### config.mk
export PLATFORM = asap7
export DESIGN_NAME = mips_mem_arbiter
export DESIGN_NICKNAME = d
export VERILOG_FILES = /design/src/rtl/mips_mem_arbiter.sv
export SDC_FILE = /design/constraint.sdc
export NUM_CORES = 1
export LEC_CHECK = 0
export BUFFER_PORTS_ARGS = -buffer_cell BUFx2_ASAP7_75t_R
export CAP_MARGIN = 25
export CORE_UTILIZATION = 30
export CORNER = BC
export DETAILED_ROUTE_END_ITERATION = 10
export GPL_TIMING_DRIVEN = 0
export PLACE_DENSITY = 0.58
export REMOVE_ABC_BUFFERS = 1
export SYNTH_ARGS = -nofsm -noshare
export SYNTH_HDL_FRONTEND = slang
export SYNTH_SLANG_ARGS = --single-unit
### constraint.sdc
# times in ps, capacitances in fF
create_clock -name clk -period 450 [get_ports clk]
set_clock_uncertainty 10 [all_clocks]
set_input_delay 45 -clock clk [delete_from_list [all_inputs] [get_ports clk]]
set_output_delay 45 -clock clk [all_outputs]
set_load 1 [all_outputs]
### src/rtl/mips_mem_arbiter.sv
// Round-robin arbiter sharing one single-ported word memory between the CPU
// instruction-fetch port and data port, one transaction at a time.
module mips_mem_arbiter #(
  parameter int MEM_LATENCY = 1
) (
  input  logic        clk,
  input  logic        reset,
  input  logic        i_req,
  input  logic [31:0] i_addr,
  output logic        i_ack,
  output logic [31:0] i_rdata,
  input  logic        d_req,
  input  logic        d_write,
  input  logic [31:0] d_addr,
  input  logic [31:0] d_wdata,
  input  logic [3:0]  d_byteen,
  output logic        d_ack,
  output logic [31:0] d_rdata,
  output logic [31:0] mem_address,
  output logic        mem_read,
  output logic        mem_write,
  output logic [31:0] mem_writedata,
  output logic [3:0]  mem_byteenable,
  input  logic [31:0] mem_readdata,
  output logic        stall,
  output logic        busy
);

  typedef enum logic [1:0] {
    ST_IDLE   = 2'd0,
    ST_ACCESS = 2'd1,
    ST_DONE   = 2'd2
  } state_t;

  typedef enum logic {
    GNT_FETCH = 1'b0,
    GNT_DATA  = 1'b1
  } grant_t;

  localparam logic [3:0] CNT_LOAD = 4'(MEM_LATENCY - 1);

  state_t      state_q, state_d;
  grant_t      grant_q, grant_d;
  grant_t      last_grant_q, last_grant_d;
  logic [3:0]  cnt_q, cnt_d;
  logic [31:0] mem_address_q, mem_address_d;
  logic        mem_read_q, mem_read_d;
  logic        mem_write_q, mem_write_d;
  logic [31:0] mem_writedata_q, mem_writedata_d;
  logic [3:0]  mem_byteenable_q, mem_byteenable_d;
  logic        i_ack_q, i_ack_d;
  logic        d_ack_q, d_ack_d;
  logic [31:0] i_rdata_q, i_rdata_d;
  logic [31:0] d_rdata_q, d_rdata_d;
  logic        fetch_win_s;
  logic        addr_lo_unused_s;

  // Fetch wins when alone, or on contention when data was served last.
  assign fetch_win_s      = i_req & (~d_req | (last_grant_q == GNT_DATA));
  assign addr_lo_unused_s = ^i_addr[1:0];

  // Next-state, grant and memory-strobe computation.
  always_comb begin
    state_d          = state_q;
    grant_d          = grant_q;
    last_grant_d     = last_grant_q;
    cnt_d            = cnt_q;
    mem_address_d    = mem_address_q;
    mem_read_d       = mem_read_q;
    mem_write_d      = mem_write_q;
    mem_writedata_d  = mem_writedata_q;
    mem_byteenable_d = mem_byteenable_q;
    i_ack_d          = 1'b0;
    d_ack_d          = 1'b0;
    i_rdata_d        = i_rdata_q;
    d_rdata_d        = d_rdata_q;

    case (state_q)
      ST_IDLE: begin
        if (fetch_win_s) begin
          grant_d          = GNT_FETCH;
          last_grant_d     = GNT_FETCH;
          cnt_d            = CNT_LOAD;
          mem_address_d    = {i_addr[31:2], 2'b00};
          mem_read_d       = 1'b1;
          mem_write_d      = 1'b0;
          mem_writedata_d  = 32'h0000_0000;
          mem_byteenable_d = 4'hF;
          state_d          = ST_ACCESS;
        end else if (d_req) begin
          grant_d          = GNT_DATA;
          last_grant_d     = GNT_DATA;
          cnt_d            = CNT_LOAD;
          mem_address_d    = d_addr;
          mem_read_d       = ~d_write;
          mem_write_d      = d_write;
          mem_writedata_d  = d_wdata;
          mem_byteenable_d = d_byteen;
          state_d          = ST_ACCESS;
        end else begin
          state_d = ST_IDLE;
        end
      end

      ST_ACCESS: begin
        if (cnt_q != 4'd0) begin
          cnt_d = cnt_q - 4'd1;
        end else begin
          // Writes leave the data-port read register untouched.
          if (mem_read_q && (grant_q == GNT_FETCH)) begin
            i_rdata_d = mem_readdata;
          end else if (mem_read_q) begin
            d_rdata_d = mem_readdata;
          end else begin
            d_rdata_d = d_rdata_q;
          end
          if (grant_q == GNT_FETCH) begin
            i_ack_d = 1'b1;
          end else begin
            d_ack_d = 1'b1;
          end
          mem_address_d    = 32'h0000_0000;
          mem_read_d       = 1'b0;
          mem_write_d      = 1'b0;
          mem_writedata_d  = 32'h0000_0000;
          mem_byteenable_d = 4'h0;
          state_d          = ST_DONE;
        end
      end

      ST_DONE: begin
        state_d = ST_IDLE;
      end

      default: begin
        state_d = ST_IDLE;
      end
    endcase
  end

  // State and registered outputs with synchronous active-low reset.
  always_ff @(posedge clk) begin
    if (!reset) begin
      state_q          <= ST_IDLE;
      grant_q          <= GNT_FETCH;
      last_grant_q     <= GNT_DATA;
      cnt_q            <= 4'd0;
      mem_address_q    <= 32'h0000_0000;
      mem_read_q       <= 1'b0;
      mem_write_q      <= 1'b0;
      mem_writedata_q  <= 32'h0000_0000;
      mem_byteenable_q <= 4'h0;
      i_ack_q          <= 1'b0;
      d_ack_q          <= 1'b0;
      i_rdata_q        <= 32'h0000_0000;
      d_rdata_q        <= 32'h0000_0000;
    end else begin
      state_q          <= state_d;
      grant_q          <= grant_d;
      last_grant_q     <= last_grant_d;
      cnt_q            <= cnt_d;
      mem_address_q    <= mem_address_d;
      mem_read_q       <= mem_read_d;
      mem_write_q      <= mem_write_d;
      mem_writedata_q  <= mem_writedata_d;
      mem_byteenable_q <= mem_byteenable_d;
      i_ack_q          <= i_ack_d;
      d_ack_q          <= d_ack_d;
      i_rdata_q        <= i_rdata_d;
      d_rdata_q        <= d_rdata_d;
    end
  end

  assign i_ack          = i_ack_q;
  assign d_ack          = d_ack_q;
  assign i_rdata        = i_rdata_q;
  assign d_rdata        = d_rdata_q;
  assign mem_address    = mem_address_q;
  assign mem_read       = mem_read_q;
  assign mem_write      = mem_write_q;
  assign mem_writedata  = mem_writedata_q;
  assign mem_byteenable = mem_byteenable_q;
  assign stall          = (i_req & ~i_ack_q) | (d_req & ~d_ack_q);
  assign busy           = (state_q != ST_IDLE);

endmodule
==> metrics.cfg <==
[yosys]
synth_area_per_cell_sq_um = 0.137
synth.top_cells.by_count = DFFHQNx1, INVx1, AO32x1, OA211x2, OR2x2
synth-seq-cells = 144
synthTopCellsByArea = DFFHQNx1, AO32x1, OA211x2, INVx6, OR2x2
synth_area_sq_um = 97.0
synth_most_common_cell = DFFHQNx1
async_flop_share_pct = 0
syn_inst = 707
seq_area_frac_synth_pct = 43.3
synth_top_area_share_pct = 43.3
yosysTopAreaCell = DFFHQNx1
synth_ff_type = DFFHQNx1
synth.distinct_cells = 32
synth_warnings = 1

[final_layout]
fillers = 1539
antenna-diode-count = 0
layout-drive-gt1-share_pct = 63.3
nNetsFinal = 1189
fin_util_pct = 40.5
area_growth_pct = 33.3

[sta]
worst_pin_slew_ps = 170
finalSetupTns_ps = 0
rsz0062_at_grt = false
holdWs_ps = 4.83
max_freq_mhz = 3560
final_max_slew_viol_count = 0
slew_headroom_pct = 46.9
setup_violations = 0
finalCriticalPeriod_ps = 281
finalCritPeriodShare_pct = 62.5
hold_viol = 0

[power_and_ir_drop]
p_sw_uw = 326
seqPwrFrac_pct = 42.3
p_per_area_mw_per_mm2 = 9970
p_int_uw = 963
combPwrFrac_pct = 18.8
vdd.ir_drop.worst_mv = 3.33
p_sw_share_pct = 25.3
p_leak_nw = 88.0
clockPowerShare_pct = 38.9
power_mw = 1.29

[setup_path]
cp_slowest_stage_delay_ps = 72
cp-start-kind = register
cp_num_buf_inv = 1
required_ps = 492
path_max_fanout = 30
cp_cell_sequence = NAND2x1 > AO21x1 > BUFx12f > AND2x2 > AO32x1
crit_type = register to register
critPathTopFamily = compound AO/OA/AOI/OAI gates
crit_arrival_ps = 323
critical-path-slowest-cell = DFFHQNx1
crit_path_end_kind = register

[routing]
drt_iter0_drc = 155
drtPass1Iterations = 4
wl_um = 2470
vias_per_cell = 6.47
post_drt_wl_per_cell_um = 2.07
dr_total_vias = 7735
drc = 0
routed.top_layer = M5
wl_m2_um = 1020
m4_length_um = 256
m3_length_um = 1050
final_antenna_net_count = 0

[grt]
grt_pass1_vias = 7454
grt.overflow.total = 0
grt_pass1_wl_um = 3780
track_usage_pct = 7.42
grt_max_degree = 62

[clocking]
cts_sinks = 144
ctsLongestPathBuffers = 2
htree_levels = 4
clock-root-buffer = BUFx4
cts_buffers = 17
cts_resized = 0
insertion_delay_ps = 63
clk_pin_slew_ps = 12
cts_tree = built

[die]
ios = 275
num_rows = 66
fp.dieW_um = 20.0
die_area_sq_um = 399
die_y_um = 20.0
initial_core_util_pct = 30.4
core_sq_um = 319

[worst_hold_path]
hold_path.class = input port to register

[placed_design]
numPortBuffers = 272
place_congestion = 0.553
dpl.hpwl_um = 1660

[job]
drv_cap = 0

[outcome]
outcome = finished clean

==> power groups by stage <==
stage	registers (mW)	logic, mW	clock network, mW
3_3_place_gp	0.560	0.217	0
2_1_floorplan	0.559	0.131	0
3_5_place_dp	0.560	0.220	0
5_1_grt	0.546	0.254	0.527
4_1_cts	0.545	0.243	0.511
6_report	0.545	0.243	0.501
==> cells by family (layout without fill, tap and decap cells) <==
family                 count (synthesis)  after routing  share of synthesized area [%]
DFF                                  144            144                           43.3
and+or+nand+nor                      180            180                           19.2
buffers and inverters                203            560                           16.8
AOI/OAI and AO/OA                    180            180                           20.7
==> worst paths after layout <==
| check | startpoint | endpoint | slack [ps] | depth (start not counted) |
|---|---|---|---|---|
| max | state_q[1]$_SDFFE_PN0P_ | mem_address[27]$_SDFFE_PN0P_ | 169 | 5 |
| min | mem_readdata[28] | d_rdata[28]$_SDFFE_PN0P_ | 5 | 3 |
| max reg2reg | state_q[1]$_SDFFE_PN0P_ | mem_address[27]$_SDFFE_PN0P_ | 169 | 5 |
| min reg2reg | mem_address[18]$_SDFFE_PN0P_ | mem_address[18]$_SDFFE_PN0P_ | 36 | 2 |
==> per-layer routing <==
| layer | global-route usage, % | vias to the layer above |
|---|---|---|
| M3 | 13.2 | 488 |
| M6 | 0 | 0 |
| M1 | - | 3084 |
| M4 | 4.18 | 151 |
| M7 | 0 | - |
| M2 | 16.5 | 4012 |
| M5 | 2.84 | 0 |
==> cells in the final DEF (no fill, tap or decap), drive strengths merged, types with 2 or more instances in the layout <==
| cell | instances |
|---|---|
| AO32 | 68 |
| AND5 | 3 |
| NAND2 | 6 |
| AND2 | 53 |
| AND3 | 11 |
| INV | 150 |
| NAND3 | 2 |
| OR3 | 22 |
| OR4 | 2 |
| OA211 | 65 |
| OR2 | 64 |
| AO21 | 34 |
| AOI21 | 3 |
| OA21 | 6 |
| AND4 | 16 |
| DFFHQN | 144 |
| BUF | 410 |
==> area by class of cell <==
type / count / area (sq um) / share of cell area (%)
clock buffers: 25 / 4.81 / 3.72
multi-input cells: 360 / 38.7 / 29.9
repair buffers: 385 / 28.8 / 22.2
flip-flops and latches: 144 / 42.0 / 32.5
well taps: 132 / 3.85 / 2.98
inverters: 144 / 10.7 / 8.28
clock inverters: 6 / 0.496 / 0.383
==> worst register-to-register path: stages (launching register included) <==
cell and delay [ps]:
DFFHQNx1 72, NAND2x1 27, AO21x1 57, BUFx12f 31, AND2x2 46, AO32x1 27
==> through the flow <==
| stage | cells | instance area (sq um) | setup WS (ps) |
|---|---|---|---|
| 2_1_floorplan | 648 | 91.4 | 178 |
| 3_3_place_gp | 1052 | 115 | 76.6 |
| 3_5_place_dp | 1055 | 116 | 118 |
| 4_1_cts | 1190 | 129 | 169 |
| 5_1_grt | 1196 | 129 | 160 |
| 6_report | 1196 | 129 | 169 |
==> registers in the layout (all words and copies together) (netlist names) <==
| name | flops |
|---|---|
| d_rdata | 32 |
| mem_read | 1 |
| i_rdata | 32 |
| cnt_q | 4 |
| i_ack | 1 |
| mem_writedata | 32 |
| mem_byteenable | 4 |
| state_q | 2 |
| d_ack | 1 |
| mem_write | 1 |
| last_grant_q | 1 |
| grant_q | 1 |
| mem_address | 32 |
==> repair_timing <==
item / in CTS / in global routing
hold buffers: 104 / 6
hold endpoints to repair: 121 / 7
setup buffers: 0 / 0
No activity file was read; power rests on OpenSTA's default activity.
